The PDK used here is IHP SG13G2 with a modified .lib file: the timing, capacitance and power values were changed, while the .lef, .gds and wire RC files are unchanged. All results below are for the modified .lib, and differ from what the original PDK gives.

--- config.mk ---
export PLATFORM = ihp-sg13g2
export DESIGN_NAME = sa_feed_sequencer
export DESIGN_NICKNAME = d
export VERILOG_FILES = /design/src/rtl/sa_feed_sequencer.sv
export SDC_FILE = /design/constraint.sdc
export NUM_CORES = 1
export LEC_CHECK = 0
export BUFFER_PORTS_ARGS = -buffer_cell sg13g2_buf_2
export CORE_MARGIN = 20
export CORE_UTILIZATION = 30
export DETAILED_ROUTE_END_ITERATION = 7
export HOLD_SLACK_MARGIN = 0.08
export LIB_FILES = /design/modified/sg13g2_stdcell_typ_1p20V_25C.lib
export PLACE_DENSITY = 0.61
export SYNTH_ARGS = -nofsm -noshare
export SYNTH_HDL_FRONTEND = slang
export SYNTH_SLANG_ARGS = --single-unit
--- constraint.sdc ---
create_clock -name clk -period 1.2 [get_ports clk]
set_clock_uncertainty 0.1 [all_clocks]
set_input_delay 0.06 -clock clk [delete_from_list [all_inputs] [get_ports clk]]
set_output_delay 0.06 -clock clk [all_outputs]
set_load 0.05 [all_outputs]
--- src/rtl/sa_feed_sequencer.sv ---
// Feed sequencer for a 4x4 systolic array: preloads a weight tile from the north,
// streams the diagonally skewed feature tile from the west, then flushes with zeros.
module sa_feed_sequencer #(
    parameter int DW           = 8,
    parameter int N            = 4,
    parameter int DRAIN_CYCLES = 7
) (
    input  logic            clk,
    input  logic            rst,
    input  logic            start,
    input  logic [N*DW-1:0] a_rdata,
    input  logic [N-1:0]    a_empty,
    output logic [N-1:0]    a_rd_en,
    input  logic [N*DW-1:0] w_rdata,
    input  logic [N-1:0]    w_empty,
    output logic [N-1:0]    w_rd_en,
    output logic [N*DW-1:0] north_data,
    output logic [N*DW-1:0] west_data,
    output logic            w_load,
    output logic            sa_en,
    output logic            stall,
    output logic            busy,
    output logic            done
);

    // state  | meaning
    // IDLE   | waiting for start
    // LOAD_W | popping one weight row per cycle, c = 0..N-1
    // FEED   | skewed feature injection, t = 0..2N-2
    // DRAIN  | zero-input flush, DRAIN_CYCLES cycles
    // DONE   | one-cycle done pulse, back to IDLE
    typedef enum logic [2:0] {
        S_IDLE,
        S_LOAD_W,
        S_FEED,
        S_DRAIN,
        S_DONE
    } state_t;

    localparam int CMAX = (2 * N > DRAIN_CYCLES) ? 2 * N : DRAIN_CYCLES;
    localparam int CW   = $clog2(CMAX + 1);

    state_t          state_q, state_d;
    logic [CW-1:0]   cnt_q, cnt_d;
    logic [N*DW-1:0] north_q, north_d;
    logic [N*DW-1:0] west_q, west_d;
    logic            w_load_q, w_load_d;
    logic            sa_en_q, sa_en_d;
    logic            stall_q, stall_d;
    logic            busy_q, busy_d;
    logic            done_q, done_d;

    logic [N-1:0]    active;
    logic            a_ready;
    logic            w_ready;

    // Lane r carries feature words during steps r..r+N-1, giving the diagonal skew.
    always_comb begin
        active = '0;
        for (int r = 0; r < N; r++) begin
            active[r] = (int'(cnt_q) >= r) && (int'(cnt_q) <= r + N - 1);
        end
    end

    // Empty flags of lanes outside the active window must not stall the array.
    assign a_ready = ((active & a_empty) == '0);
    assign w_ready = (w_empty == '0);

    always_comb begin
        state_d  = state_q;
        cnt_d    = cnt_q;
        north_d  = north_q;
        west_d   = west_q;
        w_load_d = 1'b0;
        sa_en_d  = 1'b0;
        stall_d  = 1'b0;
        busy_d   = 1'b0;
        done_d   = 1'b0;
        a_rd_en  = '0;
        w_rd_en  = '0;

        case (state_q)
            S_IDLE: begin
                north_d = '0;
                west_d  = '0;
                if (start) begin
                    state_d = S_LOAD_W;
                    cnt_d   = '0;
                end
            end

            S_LOAD_W: begin
                busy_d = 1'b1;
                west_d = '0;
                if (w_ready) begin
                    w_rd_en  = '1;
                    north_d  = w_rdata;
                    w_load_d = 1'b1;
                    sa_en_d  = 1'b1;
                    if (cnt_q == CW'(N - 1)) begin
                        state_d = S_FEED;
                        cnt_d   = '0;
                    end else begin
                        cnt_d = cnt_q + CW'(1);
                    end
                end else begin
                    stall_d = 1'b1;
                end
            end

            S_FEED: begin
                busy_d  = 1'b1;
                north_d = '0;
                if (a_ready) begin
                    a_rd_en = active;
                    for (int r = 0; r < N; r++) begin
                        west_d[r*DW +: DW] = active[r] ? a_rdata[r*DW +: DW] : '0;
                    end
                    sa_en_d = 1'b1;
                    if (cnt_q == CW'(2 * N - 2)) begin
                        state_d = S_DRAIN;
                        cnt_d   = '0;
                    end else begin
                        cnt_d = cnt_q + CW'(1);
                    end
                end else begin
                    stall_d = 1'b1;
                end
            end

            S_DRAIN: begin
                busy_d  = 1'b1;
                north_d = '0;
                west_d  = '0;
                sa_en_d = 1'b1;
                if (cnt_q == CW'(DRAIN_CYCLES - 1)) begin
                    state_d = S_DONE;
                    cnt_d   = '0;
                end else begin
                    cnt_d = cnt_q + CW'(1);
                end
            end

            S_DONE: begin
                north_d = '0;
                west_d  = '0;
                done_d  = 1'b1;
                state_d = S_IDLE;
            end

            default: begin
                state_d = S_IDLE;
                cnt_d   = '0;
            end
        endcase

        // Pops are suppressed during reset so an aborted tile leaves FIFOs untouched.
        if (rst) begin
            a_rd_en = '0;
            w_rd_en = '0;
        end
    end

    always_ff @(posedge clk) begin
        if (rst) begin
            state_q  <= S_IDLE;
            cnt_q    <= '0;
            north_q  <= '0;
            west_q   <= '0;
            w_load_q <= 1'b0;
            sa_en_q  <= 1'b0;
            stall_q  <= 1'b0;
            busy_q   <= 1'b0;
            done_q   <= 1'b0;
        end else begin
            state_q  <= state_d;
            cnt_q    <= cnt_d;
            north_q  <= north_d;
            west_q   <= west_d;
            w_load_q <= w_load_d;
            sa_en_q  <= sa_en_d;
            stall_q  <= stall_d;
            busy_q   <= busy_d;
            done_q   <= done_d;
        end
    end

    assign north_data = north_q;
    assign west_data  = west_q;
    assign w_load     = w_load_q;
    assign sa_en      = sa_en_q;
    assign stall      = stall_q;
    assign busy       = busy_q;
    assign done       = done_q;

endmodule

--- ihp-sg13g2_excerpts/config.mk ---
# Some lines of ihp-sg13g2/config.mk
# The design's config.mk overrides what is set with ?=.
export DONT_USE_CELLS += \
sg13g2_lgcp_1 \
sg13g2_sighold \
sg13g2_slgcp_1 \
sg13g2_dfrbp_2
export IO_PLACER_V ?= Metal2
export IO_PLACER_H ?= Metal3
export CORE_MARGIN ?= 17.5
export PLACE_DENSITY ?= 0.65
export MIN_ROUTING_LAYER    ?= Metal2
export MAX_ROUTING_LAYER    ?= Metal5
--- ihp-sg13g2_excerpts/tech.lef ---
# Some lines of ihp-sg13g2/lef/sg13g2_tech.lef
LAYER Metal1
  TYPE ROUTING ;
  DIRECTION HORIZONTAL ;
  PITCH 0.42 ;
  WIDTH 0.16 ;
END Metal1
LAYER Metal2
  TYPE ROUTING ;
  DIRECTION VERTICAL ;
  PITCH 0.48 ;
  WIDTH 0.20 ;
END Metal2
LAYER Metal3
  TYPE ROUTING ;
  DIRECTION HORIZONTAL ;
  PITCH 0.42 ;
  WIDTH 0.20 ;
END Metal3
LAYER Metal4
  TYPE ROUTING ;
  DIRECTION VERTICAL ;
  PITCH 0.48 ;
  WIDTH 0.20 ;
END Metal4
LAYER Metal5
  TYPE ROUTING ;
  DIRECTION HORIZONTAL ;
  PITCH 0.42 ;
  WIDTH 0.20 ;
END Metal5
# Some lines of ihp-sg13g2/lef/sg13g2_stdcell.lef
SITE CoreSite
  CLASS CORE ;
  SIZE 0.48 BY 3.78 ;
END CoreSite
--- ihp-sg13g2_excerpts/setRC.tcl ---
# Some lines of ihp-sg13g2/setRC.tcl
# Resistance in kohm and capacitance in pF, per um of wire. Final timing uses extracted values instead.
set_layer_rc -layer Metal2 -resistance 2.53519E-03 -capacitance 1.69121E-04
set_layer_rc -layer Metal3 -resistance 1.54329E-03 -capacitance 1.82832E-04
set_layer_rc -layer Metal4 -resistance 6.31424E-04 -capacitance 1.66454E-04
set_layer_rc -layer Metal5 -resistance 6.84051E-04 -capacitance 8.57431E-05
set_wire_rc -signal -resistance 2.07259E-03 -capacitance 1.73072E-04
set_wire_rc -clock -resistance 2.48603E-03 -capacitance 1.44812E-04
--- ihp-sg13g2_excerpts/modified/cells.lib ---
/* modified .lib (not the original values) */
/* An excerpt, not the whole library; the values are the modified ones that the flow read. It holds,
   for a selection of cell families, the type with the most total area after synthesis (run 1). Some
   cells of the worst setup path after synthesis (run 1) are included. Delay tables are given for
   some arcs of that path, cut to the rows and columns near its slews and loads. The other tables
   are samples, cut to their first index points. Everything else is left out. */
/* /design/modified/sg13g2_stdcell_typ_1p20V_25C.lib (modified) */
library (sg13g2_stdcell_typ_1p20V_25C) {
  delay_model : table_lookup;
  capacitive_load_unit (1,pf);
  leakage_power_unit : "1pW";
  time_unit : "1ns";
  voltage_unit : "1V";
  nom_voltage : 1.2;
  power_lut_template (POWER_7x7ds1) {
    variable_1 : input_transition_time;
    variable_2 : total_output_net_capacitance;
  }
  lu_table_template (TIMING_DELAY_7x7ds1) {
    variable_1 : input_net_transition;
    variable_2 : total_output_net_capacitance;
  }
  power_lut_template (passive_POWER_7x1ds1) {
    variable_1 : input_transition_time;
  }
  cell (sg13g2_a22oi_1) {
    area : 10.8486;
    cell_leakage_power : 215.241;
    pin (Y) {
      direction : "output";
      function : "!((A1*A2)+(B1*B2))";
      max_capacitance : 0.3;
      timing () {
        related_pin : "A1";
        timing_sense : negative_unate;
        timing_type : combinational;
        cell_rise (TIMING_DELAY_7x7ds1) {
          index_1 ("0.0186, 0.0966");
          index_2 ("0.001, 0.0234");
          values ( \
            "0.0329859, 0.113185", \
            "0.0500371, 0.133502" \
          );
        }
      }
      internal_power () {
        related_pin : "B2";
        rise_power (POWER_7x7ds1) {
          index_1 ("0.0186, 0.0966");
          index_2 ("0.001, 0.0234, 0.039");
          values ( \
            "0.00180286, 0.0019731, 0.00196488", \
            "0.00161837, 0.00181556, 0.00185766" \
          );
        }
      }
    }
    pin (A1) {
      direction : "input";
      capacitance : 0.00431402;
    }
    pin (A2) {
      direction : "input";
      capacitance : 0.00430301;
    }
    pin (B1) {
      direction : "input";
      capacitance : 0.00422264;
    }
    pin (B2) {
      direction : "input";
      capacitance : 0.00419139;
    }
  }
  cell (sg13g2_and4_1) {
    area : 14.5152;
    cell_leakage_power : 123.046;
    pin (X) {
      direction : "output";
      function : "(A*B*C*D)";
      max_capacitance : 0.3;
      timing () {
        related_pin : "A";
        timing_sense : positive_unate;
        timing_type : combinational;
        cell_rise (TIMING_DELAY_7x7ds1) {
          index_1 ("0.0186, 0.0966");
          index_2 ("0.001, 0.0234, 0.039");
          values ( \
            "0.0694076, 0.119956, 0.147753", \
            "0.0877546, 0.138722, 0.166469" \
          );
        }
      }
    }
    pin (A) {
      direction : "input";
      capacitance : 0.00338877;
    }
    pin (B) {
      direction : "input";
      capacitance : 0.00356898;
    }
    pin (C) {
      direction : "input";
      capacitance : 0.0035624;
    }
    pin (D) {
      direction : "input";
      capacitance : 0.00357378;
    }
  }
  cell (sg13g2_buf_4) {
    area : 14.5152;
    cell_leakage_power : 340.728;
    pin (X) {
      direction : "output";
      function : "A";
      max_capacitance : 1.2;
      timing () {
        related_pin : "A";
        timing_sense : positive_unate;
        timing_type : combinational;
        cell_fall (TIMING_DELAY_7x7ds1) {
          index_1 ("0.0186, 0.0966");
          index_2 ("0.001, 0.0936");
          values ( \
            "0.0387157, 0.0785205", \
            "0.061904, 0.102334" \
          );
        }
      }
    }
    pin (A) {
      direction : "input";
      capacitance : 0.00562727;
    }
  }
  cell (sg13g2_dfrbpq_1) {
    area : 48.9888;
    cell_leakage_power : 755.564;
    pin (Q) {
      direction : "output";
      function : "IQ";
      max_capacitance : 0.3;
      timing () {
        related_pin : "CLK";
        timing_sense : non_unate;
        timing_type : rising_edge;
        cell_fall (TIMING_DELAY_7x7ds1) {
          index_1 ("0.0186, 0.0966");
          index_2 ("0.001, 0.0234");
          values ( \
            "0.0817711, 0.110833", \
            "0.101704, 0.130832" \
          );
        }
      }
    }
    pin (CLK) {
      direction : "input";
      capacitance : 0.00360058;
      internal_power () {
        rise_power (passive_POWER_7x1ds1) {
          index_1 ("0.0186, 0.0966");
          values ( \
            "0.0109363, 0.0105539" \
          );
        }
      }
    }
    pin (D) {
      direction : "input";
      capacitance : 0.00184551;
    }
    pin (RESET_B) {
      direction : "input";
      capacitance : 0.00661266;
    }
    ff (IQ,IQN) {
      clear : "RESET_B'";
      clocked_on : "CLK";
      next_state : "D";
    }
  }
  cell (sg13g2_inv_1) {
    area : 5.4432;
    cell_leakage_power : 61.1131;
    pin (Y) {
      direction : "output";
      function : "!(A)";
      max_capacitance : 0.3;
      timing () {
        related_pin : "A";
        timing_sense : negative_unate;
        timing_type : combinational;
        cell_rise (TIMING_DELAY_7x7ds1) {
          index_1 ("0.0186, 0.0966, 0.174");
          index_2 ("0.001, 0.0234");
          values ( \
            "0.0176856, 0.0730113", \
            "0.0342567, 0.109546", \
            "0.042535, 0.138486" \
          );
        }
      }
      internal_power () {
        related_pin : "A";
        rise_power (POWER_7x7ds1) {
          index_1 ("0.0186, 0.0966, 0.174");
          index_2 ("0.001, 0.0234, 0.039");
          values ( \
            "0.00112359, 0.00144487, 0.00144045", \
            "0.00112326, 0.00126603, 0.00132276", \
            "0.00125904, 0.00122481, 0.00125908" \
          );
        }
      }
    }
    pin (A) {
      direction : "input";
      capacitance : 0.00424383;
    }
  }
  cell (sg13g2_nand2_1) {
    area : 7.2576;
    cell_leakage_power : 74.746;
    pin (Y) {
      direction : "output";
      function : "!(A*B)";
      max_capacitance : 0.3;
    }
    pin (A) {
      direction : "input";
      capacitance : 0.00300137;
    }
    pin (B) {
      direction : "input";
      capacitance : 0.00309724;
    }
  }
  cell (sg13g2_nand3_1) {
    area : 9.072;
    pin (Y) {
      direction : "output";
      function : "!(A*B*C)";
      max_capacitance : 0.3;
      timing () {
        related_pin : "B";
        timing_sense : negative_unate;
        timing_type : combinational;
        cell_fall (TIMING_DELAY_7x7ds1) {
          index_1 ("0.0186, 0.0966, 0.174");
          index_2 ("0.001, 0.0234");
          values ( \
            "0.0378535, 0.133937", \
            "0.0563036, 0.158376", \
            "0.0684702, 0.180774" \
          );
        }
      }
    }
    pin (A) {
      direction : "input";
      capacitance : 0.00299496;
    }
    pin (B) {
      direction : "input";
      capacitance : 0.00312987;
    }
    pin (C) {
      direction : "input";
      capacitance : 0.00309834;
    }
  }
  cell (sg13g2_nor2_1) {
    area : 7.2576;
    cell_leakage_power : 123.556;
    pin (Y) {
      direction : "output";
      function : "!(A+B)";
      max_capacitance : 0.3;
      timing () {
        related_pin : "B";
        timing_sense : negative_unate;
        timing_type : combinational;
        cell_rise (TIMING_DELAY_7x7ds1) {
          index_1 ("0.0966, 0.174");
          index_2 ("0.001, 0.0234, 0.039");
          values ( \
            "0.0443219, 0.154423, 0.22297", \
            "0.0537124, 0.179701, 0.249226" \
          );
        }
      }
    }
    pin (A) {
      direction : "input";
      capacitance : 0.00416573;
    }
    pin (B) {
      direction : "input";
      capacitance : 0.00399911;
    }
  }
  cell (sg13g2_nor2_2) {
    area : 10.8864;
    pin (Y) {
      direction : "output";
      function : "!(A+B)";
      max_capacitance : 0.3;
      timing () {
        related_pin : "B";
        timing_sense : negative_unate;
        timing_type : combinational;
        cell_rise (TIMING_DELAY_7x7ds1) {
          index_1 ("0.0186, 0.0966");
          index_2 ("0.001, 0.0234, 0.039");
          values ( \
            "0.0236063, 0.0754811, 0.110181", \
            "0.0392045, 0.101264, 0.136743" \
          );
        }
      }
    }
    pin (A) {
      direction : "input";
      capacitance : 0.00795055;
    }
    pin (B) {
      direction : "input";
      capacitance : 0.00767792;
    }
  }
  cell (sg13g2_nor2b_1) {
    area : 9.072;
    pin (Y) {
      direction : "output";
      function : "!(A+!B_N)";
      max_capacitance : 0.3;
      timing () {
        related_pin : "B_N";
        timing_sense : positive_unate;
        timing_type : combinational;
        cell_rise (TIMING_DELAY_7x7ds1) {
          index_1 ("0.0966, 0.174, 0.3294");
          index_2 ("0.039, 0.0648");
          values ( \
            "0.248563, 0.361436", \
            "0.265061, 0.378016", \
            "0.289135, 0.402115" \
          );
        }
      }
    }
    pin (A) {
      direction : "input";
      capacitance : 0.00400517;
    }
    pin (B_N) {
      direction : "input";
      capacitance : 0.00310432;
    }
  }
  cell (sg13g2_o21ai_1) {
    area : 9.072;
    cell_leakage_power : 205.157;
    pin (Y) {
      direction : "output";
      function : "!((A1+A2)*B1)";
      max_capacitance : 0.3;
      timing () {
        related_pin : "A1";
        timing_sense : negative_unate;
        timing_type : combinational;
        cell_rise (TIMING_DELAY_7x7ds1) {
          index_1 ("0.0186, 0.0966");
          index_2 ("0.001, 0.0234, 0.039");
          values ( \
            "0.0528048, 0.176665, 0.261477", \
            "0.0753252, 0.202265, 0.287301" \
          );
        }
      }
    }
    pin (A1) {
      direction : "input";
      capacitance : 0.00431558;
    }
    pin (A2) {
      direction : "input";
      capacitance : 0.00427597;
    }
    pin (B1) {
      direction : "input";
      capacitance : 0.00410833;
    }
  }
  cell (sg13g2_or2_1) {
    area : 9.072;
    cell_leakage_power : 129.831;
    pin (X) {
      direction : "output";
      function : "(A+B)";
      max_capacitance : 0.3;
      timing () {
        related_pin : "A";
        timing_sense : positive_unate;
        timing_type : combinational;
        cell_rise (TIMING_DELAY_7x7ds1) {
          index_1 ("0.0186, 0.0966");
          index_2 ("0.001, 0.0234, 0.039");
          values ( \
            "0.05073, 0.110107, 0.149197", \
            "0.0841774, 0.144025, 0.183163" \
          );
        }
      }
    }
    pin (A) {
      direction : "input";
      capacitance : 0.00269094;
    }
    pin (B) {
      direction : "input";
      capacitance : 0.00250386;
    }
  }
  cell (sg13g2_tiehi) {
    area : 7.2576;
    cell_leakage_power : 51.6788;
    pin (L_HI) {
      direction : "output";
      function : "1";
    }
  }
  cell (sg13g2_xnor2_1) {
    area : 14.5152;
    cell_leakage_power : 212.296;
    pin (Y) {
      direction : "output";
      function : "!(A^B)";
      max_capacitance : 0.3;
      timing () {
        related_pin : "A";
        timing_sense : non_unate;
        timing_type : combinational;
        cell_rise (TIMING_DELAY_7x7ds1) {
          index_1 ("0.0186, 0.0966");
          index_2 ("0.001, 0.0234, 0.039");
          values ( \
            "0.0353575, 0.12117, 0.179626", \
            "0.0532596, 0.142079, 0.200771" \
          );
        }
      }
    }
    pin (A) {
      direction : "input";
      capacitance : 0.00685858;
    }
    pin (B) {
      direction : "input";
      capacitance : 0.00620774;
    }
  }
}
(results with the modified .lib)
# ---- Word-level counts from Yosys, hierarchy flattened
# Index checks and enable logic that the tools add are counted.
dict set report totals {
  reg_bits 76
  input_bits 75
  out_inout_bits 77
  elab_cells 83
}
dict set report classes {
  n_addsub 1
  n_lt_le_gt_ge 7
  n_eq_ne 12
  n_mux 35
  bitwise 3
  reduce_logical 16
}
# op n
set op_table {}
lappend op_table {{$pmux W32 S2} 2}
lappend op_table {{$mux W32} 2}
lappend op_table {{$mux W4} 11}
lappend op_table {{$mux W8} 4}
lappend op_table {{$pmux W4 S5} 1}
lappend op_table {{$mux W3} 6}
lappend op_table {{$le A4 B3 Y1 const B} 3}
lappend op_table {{$ne A2 B2 Y1 const B} 6}
lappend op_table {{$pmux W3 S4} 1}
lappend op_table {{$ge A4 B2 Y1 const B} 2}
lappend op_table {{$logic_not A4 Y1} 2}
lappend op_table {{$reduce_or A4 Y1} 2}
lappend op_table {{$eq A3 B2 Y1 const B} 2}
lappend op_table {{$mux W1} 6}
lappend op_table {{$reduce_and A6 Y1} 1}
lappend op_table {{$add A4 B1 Y4 const B} 1}
lappend op_table {{$and A4 B4 Y4} 1}
lappend op_table {{$eq A4 B2 Y1 const B} 1}
lappend op_table {{$eq A4 B3 Y1 const B} 1}
lappend op_table {{$ge A4 B1 Y1 const B} 1}
lappend op_table {{$le A4 B2 Y1 const B} 1}
lappend op_table {{$reduce_and A2 Y1} 2}
lappend op_table {{$reduce_and A4 Y1} 1}
lappend op_table {{$reduce_bool A2 Y1} 2}
lappend op_table {{9 further kinds} 12}

# ---- Logic depth before layout (Yosys ltp)
# Gate-level depths: netlist (run 1).
dict set report logic_depth {
  word_depth 7
  ltp_mapped 8
  ltp_nobuf 5
}

# ---- Worst setup path after synthesis (run 1)
# No wires, ideal clock.
dict set report synth_path {
  path_type {flip-flop to output port}
  startpoint {register state_q[0]}
  endpoint {output port a_rd_en[0]}
  arrival_time_ps 835
  required_time_ps 1040
  slack_ps 205
  stages_incl_launch_ff 6
  path_buffers 1
  path_cell_list {dfrbpq_1 -> buf_4 -> nor2_2 -> nand3_1 -> nor2_1 -> nor2b_1}
}
dict set report synth_via {
  elab_chain_len 3
}
# item line
set synth_rtl {}
lappend synth_rtl {{from (decl)} 43} ;# state_t state_q, state_d;
lappend synth_rtl {{from (signal assigned)} 176} ;# state_q <= state_d;
lappend synth_rtl {{$eq A3 B2 Y1} 82} ;# case (state_q)
lappend synth_rtl {{$mux W4} 82}
lappend synth_rtl {{$mux W4} 158} ;# if (rst) begin
lappend synth_rtl {{to (decl)} 13} ;# output logic [N-1:0] a_rd_en,
# No other way between the ends.

# ---- Worst setup path in the final report (run 1)
dict set report layout_path {
  startpoint {register cnt_q[1]}
  endpoint {output port a_rd_en[2]}
}
dict set report layout_via {
  elab_chain_len 7
  word_cells_on_any_way 15
  cone_classes {order compare: 7; mux: 3; bitwise: 1; reduce/logical: 4}
}
# item line
set layout_rtl {}
lappend layout_rtl {{from (decl)} 44} ;# logic [CW-1:0] cnt_q, cnt_d;
lappend layout_rtl {{from (signal assigned)} 177} ;# cnt_q <= cnt_d;
lappend layout_rtl {{$ge A4 B1 Y1 (tied with other cells)} 61} ;# active[r] = (int'(cnt_q) >= r) && (int'(cnt_q) <= r + N - 1);
lappend layout_rtl {{$logic_and A1 B1 Y1} 61}
lappend layout_rtl {{$and A4 B4 Y4} 66} ;# assign a_ready = ((active & a_empty) == '0);
lappend layout_rtl {{$logic_not A4 Y1} 66}
lappend layout_rtl {{$mux W4 (*)} 114} ;# if (a_ready) begin
lappend layout_rtl {{$mux W4 (*)} 82}
lappend layout_rtl {{$mux W4 (*)} 158}
# Every way passes the cells marked *; elsewhere a longest branch is shown, timed or not.

# ---- Cells and area after synthesis (run 1), for the excerpt's cell types
# cell n total_area_um2
set synth_cells_by_type {}
lappend synth_cells_by_type {dfrbpq_1 76 3723.1}
lappend synth_cells_by_type {a22oi_1 56 607.5}
lappend synth_cells_by_type {inv_1 51 277.6}
lappend synth_cells_by_type {nor2_1 33 239.5}
lappend synth_cells_by_type {o21ai_1 21 190.5}
lappend synth_cells_by_type {nand2_1 25 181.4}
lappend synth_cells_by_type {buf_4 7 101.6}
lappend synth_cells_by_type {nand3_1 9 81.6}
lappend synth_cells_by_type {nor2b_1 9 81.6}
lappend synth_cells_by_type {or2_1 6 54.4}
lappend synth_cells_by_type {xnor2_1 3 43.5}
lappend synth_cells_by_type {nor2_2 3 32.7}
lappend synth_cells_by_type {and4_1 1 14.5}
lappend synth_cells_by_type {tiehi 1 7.3}
lappend synth_cells_by_type {{types not in the excerpt (15)} 61 694.9}
lappend synth_cells_by_type {{all cells} 362 6332.0}

# ---- Cell delays on the worst setup path before layout (run 1)
# No wires, ideal clock.
dict set report synth_launch {
  path_type {flip-flop to output port}
  launch_clock_arrival_ns 0.0000
}
# cell arc edges input_transition_ns fanout output_load_pF cell_delay_ns out_arrival_ns
set synth_path_arcs {}
lappend synth_path_arcs {dfrbpq_1 {CLK -> Q} {rise -> fall} 0.0000 1 0.0054 0.0827 0.0827}
lappend synth_path_arcs {buf_4 {A -> X} {fall -> fall} 0.0144 10 0.0461 0.0568 0.1395}
lappend synth_path_arcs {nor2_2 {B -> Y} {fall -> rise} 0.0304 4 0.0139 0.0567 0.1962}
lappend synth_path_arcs {nand3_1 {B -> Y} {rise -> fall} 0.0583 4 0.0200 0.1314 0.3276}
lappend synth_path_arcs {nor2_1 {B -> Y} {fall -> rise} 0.1338 9 0.0289 0.1909 0.5185}
lappend synth_path_arcs {nor2b_1 {B_N -> Y} {rise -> rise} 0.1957 1 0.0500 0.3166 0.8351}
dict set report synth_path_end {
  arrival_time_ns 0.8351
  required_time_ns 1.0400
  slack_ns 0.2049
}

(results with the modified .lib)
==> impl_metrics.ini, run 1 <==
[route]
wire_length_per_cell_after_detailed_routing_um = 24.9
dr.pass1.iters = 4
postRouteAntennaNets = 0
routed_wirelength_mm = 18.0
route.detailed.vias_per_inst = 5.06
residual_drc_count = 0
vias = 3650
drt_first_iter_violations = 242

[critical_path]
worstPathArrival_ns = 0.96
crit_path_end_kind = output port
cp_data_required_time_ns = 1.04
timing.critical_path.mode_cell = sg13g2_nor2b_1
critical_path_peak_fanout = 8
critical-path-slowest-cell = sg13g2_a221oi_1
worstPathBufferInverterCount = 2
timing_worst_setup_path_type = reg -> out
cell_family_with_the_largest_share_of_critical_path_delay = compound AO/OA/AOI/OAI gates
critical_path.max_stage_delay_ns = 0.24
worstPathCellList = nor2b_1 > o21ai_1 > buf_1 > a221oi_1 > nor2b_1 > buf_2
worstSetupStartpointType = flip-flop

[placement]
portBuffers = 151
placedCellCount = 601
dp_worst_setup_slack_ns = 0.175
place.gp.congestion = 0.587
dp_hpwl_mm = 13.2

[timing]
finalSetupTns_ns = 0
max_freq_mhz = 896
rsz0062_at_grt = false
final.setup.worst_slack_ns = 0.0838
hold_violations_final = 0
fanout_violations = 1
maxSlewHeadroom_pct = 89.3
timing.final.crit_share_pct = 93.0
min_period_ns = 1.12
max_slew.worst_pin.slew_ns = 0.269
maxSlewViolCount = 0
finalSetupViolations = 0

[power_and_ir_drop]
total_switching_power_uw = 1460
power.ir.vdd_worst_v = 0.0186
seq_power_share_pct = 48.5
post-layout-total-power_uw = 7190
leak_pwr_uw = 0.665
clock_power_share_pct = 43.0
cellPowerDensity_mw_per_mm2 = 677
netSwitchingFraction_pct = 20.4
pwr-share-comb_pct = 8.5
power_report.internal_total_uw = 5730

[synthesis]
yosys.area.top_type_share_pct = 58.8
synth-seq-area-share_pct = 58.8
synth_top_cell_by_area = sg13g2_dfrbpq_1
postSynthCellCount = 362
synthDistinctLibCells = 29
postSynthAreaPerCell_sq_um = 17.5
yosys_warnings = 1
syn_std_cell_area_sq_mm = 0.00633
post_synth_main_area_contributors = sg13g2_dfrbpq_1 (59%), sg13g2_a22oi_1 (9.6%), sg13g2_inv_1 (4.4%)
flip_flop_and_latch_count_after_synthesis = 76
postSynth.topFlopCell = sg13g2_dfrbpq_1

[floorplanning]
well_tap_count = 0
floorplan.initialDensity_pct = 31.2
die_area_sq_mm = 0.0343
horizontal_extent_of_the_die_um = 185
num_io_pins = 152
core_area_sq_mm = 0.0203
die_h_um = 185
row_count = 37

[cells_and_area]
antenna_cells_inserted = 0
post_route_cells_drive_above_1_share_pct = 25.8
nNetsFinal = 795
final_common_cell = sg13g2_buf_2
final_cell_count_no_fill = 722
final_cell_mix = sg13g2_buf_2 (160), sg13g2_dlygate4sd3_1 (95), sg13g2_dfrbpq_1 (76), sg13g2_tiehi (76), sg13g2_a22oi_1 (56)
layout-area-overhead-vs-synth_pct = 67.7

[cts]
number_of_h_tree_levels = 4
clockBufferDepth = 2
clock_tree_from_tritoncts = done
cts_root_buffer = sg13g2_buf_8
cts_inserted_buffers = 17
cts_sinks = 76
clk_pin_slew_ns = 0.02
worstSkewPairLatency_ns = 0.21

[global_route]
first_global_vias = 3852
grt_remaining_overflow = 0
grt_first_pass_wirelength_mm = 27.1
maximum_number_of_pins_on_one_net_before_global_route_repair = 17
number_of_antenna_violations_at_the_first_check_in_global_routing = 0
grt_usage_pct = 7.07

[run_status]
outcome = finished with violations
violations_in_the_final_reports = fanout limit

[run]
drv_cap = 0

[worst_hold_path]
worst_hold_path_type = reg -> reg
[metal layers]
metal	share of wire (%)	track usage, %	routed length [um]	up-vias
Metal5	0	0	0	-
Metal3	46	11.5	8300	88
Metal2	51	17.4	9240	1625
Metal4	2.5	0.0528	447	0
Metal1	-	-	-	1937
[synthesized netlist by cell type (all sizes together) (6+ instances only)]
cell and count:
dfrbpq 76, a22oi 56, inv 51, buf 24, nor2b 9, or2 6, nand3 9, nor2 36
nand2 26, a21oi 11, nand3b 8, o21ai 21
[per-stage QoR]
step,instance area [sq um],hold WS (ns),utilization [%]
final,10600,0.0779,52.4
after global routing,10600,0.0871,52.4
after CTS,10600,0.0801,52.2
after detailed placement,8240,0.0672,40.6
after global placement,8240,0.0663,40.6
after floorplan,6880,0.0243,-
[cells by family (layout without fill, tap and decap cells)]
logic type / after synthesis / in the layout / synth area share [%]
other: 1 / 76 / 0.115
xor gates and xnor gates: 3 / 3 / 0.688
and+or+nand+nor: 110 / 110 / 15.4
DFF: 76 / 76 / 58.8
AOI/OAI and AO/OA: 97 / 97 / 16.1
buffers and inverters: 75 / 360 / 8.88
[what timing repair did]
action	4_1_cts	5_1_grt
gates cloned	0	0
hold buffers	95	0
endpoints found under the hold margin	74	0
setup buffers	2	4
gates resized for setup	0	1
endpoints found under the setup margin	4	3
pin swaps	1	2
[flip-flops by register name (all words and copies together), names as in the netlist]
register	flops
busy	1
cnt_q	4
done	1
north_data	32
sa_en	1
stall	1
state_q	3
w_load	1
west_data	32
[final timing paths]
path | end | slack, ns | depth (start not counted) | from
setup / recovery | a_rd_en[2] | 0.08 | 6 | cnt_q[1]
hold / removal | north_data[10] | 0.08 | 2 | north_data[10]
setup reg to reg | north_data[15] | 0.09 | 7 | state_q[1]
hold reg to reg | north_data[10] | 0.08 | 2 | north_data[10]
[worst register-to-register path, delay by kind of cell, from the launching register on]
kind                   cells  stage delay, ns
DFF                        1            0.14
AOI/OAI and AO/OA          1            0.05
and+or+nand+nor            3            0.35
buffers and inverters      3            0.39
[final cells by class]
cell class,count,area (sq um)
sequential,76,3720
tie,76,552
fill,1116,9650
multi-input combinational,210,2040
inverter,51,278
clock buffer,21,786
timing repair buffer,288,3240
[power groups by stage]
stage	Combinational, uW	Sequential [uW]	Clock (uW)
floorplan	206	3570	0
global placement	419	3510	0
detailed placement	427	3510	0
CTS	592	3490	3150
global route	658	3490	3240
finish	610	3490	3090
Note: power is estimated with default switching activity, not from simulation.
==> run 2: changes to the inputs <==
SETUP_SLACK_MARGIN = 0.4   (was default)
clock period = 1.1 ns   (was 1.2 ns; I/O delays follow)
(results with the modified .lib)
==> run 2 against run 1 <==
Compared with the run above: the flow still finishes with violations (fanout limit); register-to-register slack better by 0.11 ns; first-iteration DRC count is 31% lower; critical path depth is 1 higher; setup slack better by 0.088 ns; non-clock buffer count is 44 higher; clock-buffer cell count is 11 higher; critical endpoint is now a_rd_en[0].
==> impl_metrics.ini, run 2 (synthesis results as in run 1) <==
[cts]
clk_pin_slew_ns = 0.02
cts_inserted_buffers = 17
clock_tree_from_tritoncts = done
cts_hold_buffers = 99
cts_root_buffer = sg13g2_buf_8
cts_sinks = 76
number_of_h_tree_levels = 4
worstSkewPairLatency_ns = 0.21
clockBufferDepth = 2

[critical_path]
r2r.worst_path.cells = 10
rr_startpoint = cnt_q[1]
crit_path_end_kind = output port
setup.worst_path.end = a_rd_en[0]
critical_path_peak_fanout = 5
reg2reg_to = west_data[28]
worstPathArrival_ns = 0.77
timing_worst_setup_path_type = reg -> out
regToRegSetupSlack_ns = 0.20
startpoint = cnt_q[1]
cp_data_required_time_ns = 0.94
worstSetupStartpointType = flip-flop

[cells_and_area]
nNetsFinal = 839
layout-area-overhead-vs-synth_pct = 85.3
post_route_cells_drive_above_1_share_pct = 32.2
layout.core_utilization_pct = 57.9
final_cell_mix = sg13g2_buf_2 (167), sg13g2_dlygate4sd3_1 (99), sg13g2_tiehi (76), sg13g2_dfrbpq_1 (69), sg13g2_a22oi_1 (56)
antenna_cells_inserted = 0
final_common_cell = sg13g2_buf_2

[route]
detail_route.wirelength.metal2_mm = 10.1
routed.top_layer = Metal4
postRouteAntennaNets = 0
wl_metal4_um = 373
residual_drc_count = 0
route.detailed.vias_per_inst = 4.95
drt_first_iter_violations = 168
vias = 3846
routed_wirelength_mm = 18.9
dr.pass1.iters = 5
metal3RoutedLength_mm = 8.40
wire_length_per_cell_after_detailed_routing_um = 24.3

[floorplanning]
floorplan.initialDensity_pct = 31.2
die_area_sq_mm = 0.0343
core_area_sq_mm = 0.0203
row_count = 37
die_h_um = 185
horizontal_extent_of_the_die_um = 185
well_tap_count = 0
num_io_pins = 152

[worst_hold_path]
hold-path-cell-count = 6
worst_hold_path_type = in -> reg

[run]
drv_cap = 0

[timing]
hold_violations_final = 0
finalSetupTns_ns = 0
finalSetupViolations = 0
rsz0062_at_grt = true
maxSlewViolCount = 0
min_period_ns = 0.928
max_slew.worst_pin.slew_ns = 0.151
max_freq_mhz = 1080
maxSlewHeadroom_pct = 94.0
timing.final.crit_share_pct = 84.4
fanout_violations = 1

[run_status]
violations_in_the_final_reports = fanout limit
outcome = finished with violations

[power_and_ir_drop]
cellPowerDensity_mw_per_mm2 = 693
leak_pwr_uw = 0.636
power.ir.vdd_worst_v = 0.0199

[global_route]
first_global_vias = 4103
grt_usage_pct = 7.21
grt_first_pass_wirelength_mm = 27.9
number_of_antenna_violations_at_the_first_check_in_global_routing = 0
grt_remaining_overflow = 0
maximum_number_of_pins_on_one_net_before_global_route_repair = 17

[placement]
place.gp.congestion = 0.580
dp_hpwl_mm = 12.7
portBuffers = 151
run 2: cell types whose count changed in the layout (fill, tap and decap cells not counted), sizes merged:
cell	before	now
buf	214	265
dlygate4sd3	95	99
run 2: report_power, final:
part           switching [uW]  total (uW)  internal [uW]
sequential               27.4        3810           3790
clock                    1250        3530           2280
combinational             403         788            385
run 2: area by class of cell:
cell class | instances | area [sq um]
clock buffers | 32 | 865
fillers | 1024 | 8540
inverters | 51 | 279
multi-input cells | 210 | 2120
tie cells | 76 | 552
flip-flops and latches | 76 | 3740
repair buffers | 332 | 4190
run 2: what timing repair did:
action | in CTS | in global routing
setup endpoints to repair | 80 | 81
pin swaps | 14 | 16
endpoints found under the hold margin | 76 | 2
gates resized for setup | 56 | 38
setup buffers | 23 | 17
run 2: routing by layer:
layer,vias to the layer above,global-route usage [%]
Metal1,2034,-
Metal2,1741,18.2
Metal3,71,11.4
Metal4,0,0
Metal5,-,0
run 2: worst min-delay path by stage:
| stage | endpoint | slack, ns | from |
|---|---|---|---|
| 6_report | west_data[10] | 0.06 | a_empty[1] |
| 3_3_place_gp | west_data[27] | 0.06 | a_rdata[27] |
| 5_1_grt | west_data[10] | 0.07 | a_empty[1] |
| 2_1_floorplan | west_data[0] | 0.02 | a_rdata[0] |
| 3_5_place_dp | west_data[7] | 0.06 | a_rdata[7] |
| 4_1_cts | west_data[10] | 0.04 | a_empty[1] |
run 2: metrics by stage:
stage               instance area (sq um)  std cells  hold slack [ns]  total power (uW)  setup slack (ns)
finish                              11700        777           0.0615              8130             0.172
global route                        11700        777           0.0710              8380            0.0971
CTS                                 11300        760           0.0381              8140             0.165
detailed placement                   8360        606           0.0616              4310             0.173
global placement                     8360        606           0.0591              4300             0.185
floorplan                            7100        437           0.0193              4150             0.232
run 2: critical path, stage by stage (launching register included):
cell and delay [ns]:
sg13g2_dfrbpq_2 0.11, sg13g2_nor2b_2 0.04, sg13g2_o21ai_1 0.07, sg13g2_buf_2 0.06, sg13g2_a221oi_1 0.10, sg13g2_buf_2 0.09
sg13g2_nor2b_2 0.03, sg13g2_buf_4 0.06
==> run 3: changes to the inputs <==
clock period = 0.9 ns   (was 1.1 ns; I/O delays follow)
(results with the modified .lib)
==> run 3 against run 2 <==
Compared with the run above: the run ends with hold timing, fanout limit, setup timing unresolved; die area unchanged; core utilization up 6.2 points; total power up 24%; flip-flop and latch count unchanged; critical path depth unchanged; critical path type unchanged; first-iteration DRC count up 31%.
==> impl_metrics.ini, run 3 (synthesis results as in run 1) <==
[run_status]
outcome = finished with violations
violations_in_the_final_reports = hold timing, fanout limit, setup timing

[floorplanning]
row_count = 37
core_area_sq_mm = 0.0203
horizontal_extent_of_the_die_um = 185
well_tap_count = 0
die_h_um = 185
num_io_pins = 152
floorplan.initialDensity_pct = 31.2
die_area_sq_mm = 0.0343

[timing]
max_freq_mhz = 1070
whs_ns = -0.105
fanout_violations = 1
hold_violations_final = 3
min_period_ns = 0.935
finalSetupViolations = 7
rsz0062_at_grt = true
timing.final.crit_share_pct = 104
final.setup.worst_slack_ns = -0.0347
maxSlewHeadroom_pct = 93.7
maxSlewViolCount = 0
max_slew.worst_pin.slew_ns = 0.159

[cells_and_area]
antenna_cells_inserted = 0
final_cell_mix = sg13g2_buf_1 (101), sg13g2_buf_2 (100), sg13g2_buf_8 (92), sg13g2_tiehi (76), sg13g2_dfrbpq_2 (75)
nNetsFinal = 868
final_cell_count_no_fill = 806
nFillCells = 927
post_route_cells_drive_above_1_share_pct = 40.9
final_area_sq_mm = 0.0130
final_common_cell = sg13g2_buf_1
layout-area-overhead-vs-synth_pct = 105

[global_route]
grt_first_pass_wirelength_mm = 30.6
grt_remaining_overflow = 0
grt_usage_pct = 8.07
maximum_number_of_pins_on_one_net_before_global_route_repair = 17
number_of_antenna_violations_at_the_first_check_in_global_routing = 0
first_global_vias = 4185

[critical_path]
critical_path_peak_fanout = 6
worstPathCellList = nor2b_2 > o21ai_1 > buf_2 > a221oi_1 > buf_2 > nor2b_2 > buf_8
rr_startpoint = cnt_q[1]
worst-path-stages = 7
cp_data_required_time_ns = 0.75
crit_path_end_kind = output port
startpoint = cnt_q[1]
timing_worst_setup_path_type = reg -> out
cell_family_with_the_largest_share_of_critical_path_delay = buffers and inverters
reg2reg_to = west_data[9]
worstPathArrival_ns = 0.79
critical_path.max_stage_delay_ns = 0.12
r2r.worst_path.cells = 8
worstPathBufferInverterCount = 3
critical-path-slowest-cell = sg13g2_dfrbpq_2
setup.worst_path.end = a_rd_en[3]
regToRegSetupSlack_ns = -0.02
worstSetupStartpointType = flip-flop

[route]
wire_length_per_cell_after_detailed_routing_um = 26.6
routed_wirelength_mm = 21.4
route.detailed.vias_per_inst = 5.04
drt_first_iter_violations = 220
dr.pass1.iters = 4
residual_drc_count = 0
postRouteAntennaNets = 0
vias = 4064

[placement]
post_dp_cell_area_sq_mm = 0.00844
portBuffers = 151
placedCellCount = 610
place.gp.congestion = 0.590
dp_hpwl_mm = 12.8

[cts]
cts_inserted_buffers = 17
clk_pin_slew_ns = 0.02
worstSkewPairLatency_ns = 0.21
clock_tree_from_tritoncts = done
number_of_h_tree_levels = 4
clockBufferDepth = 2
cts_root_buffer = sg13g2_buf_8
cts_hold_buffers = 66
cts_sinks = 76

[power_and_ir_drop]
leak_pwr_uw = 0.616
power.ir.vdd_worst_v = 0.0164
cellPowerDensity_mw_per_mm2 = 777

[worst_hold_path]
worst_hold_path_type = in -> reg

[run]
drv_cap = 0
run 3: cell types whose count changed in the layout (fill, tap and decap cells not counted), moves of 5 or more:
cell / before / now
sg13g2_buf_1: 48 / 101
sg13g2_buf_16: 21 / 26
sg13g2_buf_2: 167 / 100
sg13g2_buf_8: 22 / 92
sg13g2_dfrbpq_1: 69 / 1
sg13g2_dfrbpq_2: 7 / 75
sg13g2_dlygate4sd3_1: 99 / 66
run 3: where the power goes:
group          switching, uW  total (uW)  internal [uW]
combinational            516        1040            522
sequential              50.6        4700           4650
clock                   1580        4360           2790
run 3: worst min path at each step:
| stage | slack (ns) | cells past startpoint | start | to |
|---|---|---|---|---|
| after floorplan | 0.009 | 2 | a_rdata[0] | west_data[0] |
| after global placement | 0.05 | 3 | a_rdata[29] | west_data[29] |
| after detailed placement | 0.05 | 3 | a_rdata[0] | west_data[0] |
| after CTS | -0.13 | 3 | rst | stall |
| after global routing | -0.11 | 3 | rst | stall |
| final | -0.10 | 3 | rst | stall |
run 3: what timing repair did:
item                                    CTS  global route
gates cloned                              0             0
endpoints found under the setup margin  153           153
hold endpoints to repair                 76            34
setup buffers                            65            33
resized for setup                       299            12
pin swaps                                14            12
run 3: layout make-up:
| class | instances | area, sq um | area share, % |
|---|---|---|---|
| Timing Repair Buffer | 361 | 5320 | 40.9 |
| Tie cell | 76 | 552 | 4.24 |
| Clock buffer | 32 | 865 | 6.66 |
| Multi-Input combinational cell | 210 | 2130 | 16.4 |
| Inverter | 51 | 279 | 2.15 |
| Sequential cell | 76 | 3860 | 29.7 |
run 3: through the flow:
step                TNS [ns]  worst slack [ns]  utilization, %  total power (uW)
floorplan                  0            0.0418               -              5070
global placement           0            0.0309            41.6              5280
detailed placement         0            0.0223            41.6              5290
CTS                   -0.196           -0.0455            62.6             10100
global route           -1.72           -0.0958            64.1             10400
finish                -0.146           -0.0347            64.1             10100
run 3: worst register-to-register path, stage delays in order, from the launching register on:
cell and delay [ns]:
sg13g2_dfrbpq_2 0.12, sg13g2_buf_1 0.09, sg13g2_a21oi_2 0.05, sg13g2_buf_2 0.06, sg13g2_a221oi_1 0.13, sg13g2_o21ai_1 0.08
sg13g2_buf_4 0.09, sg13g2_buf_8 0.06, sg13g2_o21ai_1 0.08
run 3: layer usage:
layer	up-vias	global-route usage, %	wire length [um]
Metal5	-	0	1
Metal4	2	0.608	839
Metal3	118	12.3	9150
Metal2	1850	20.4	11400
Metal1	2094	-	-
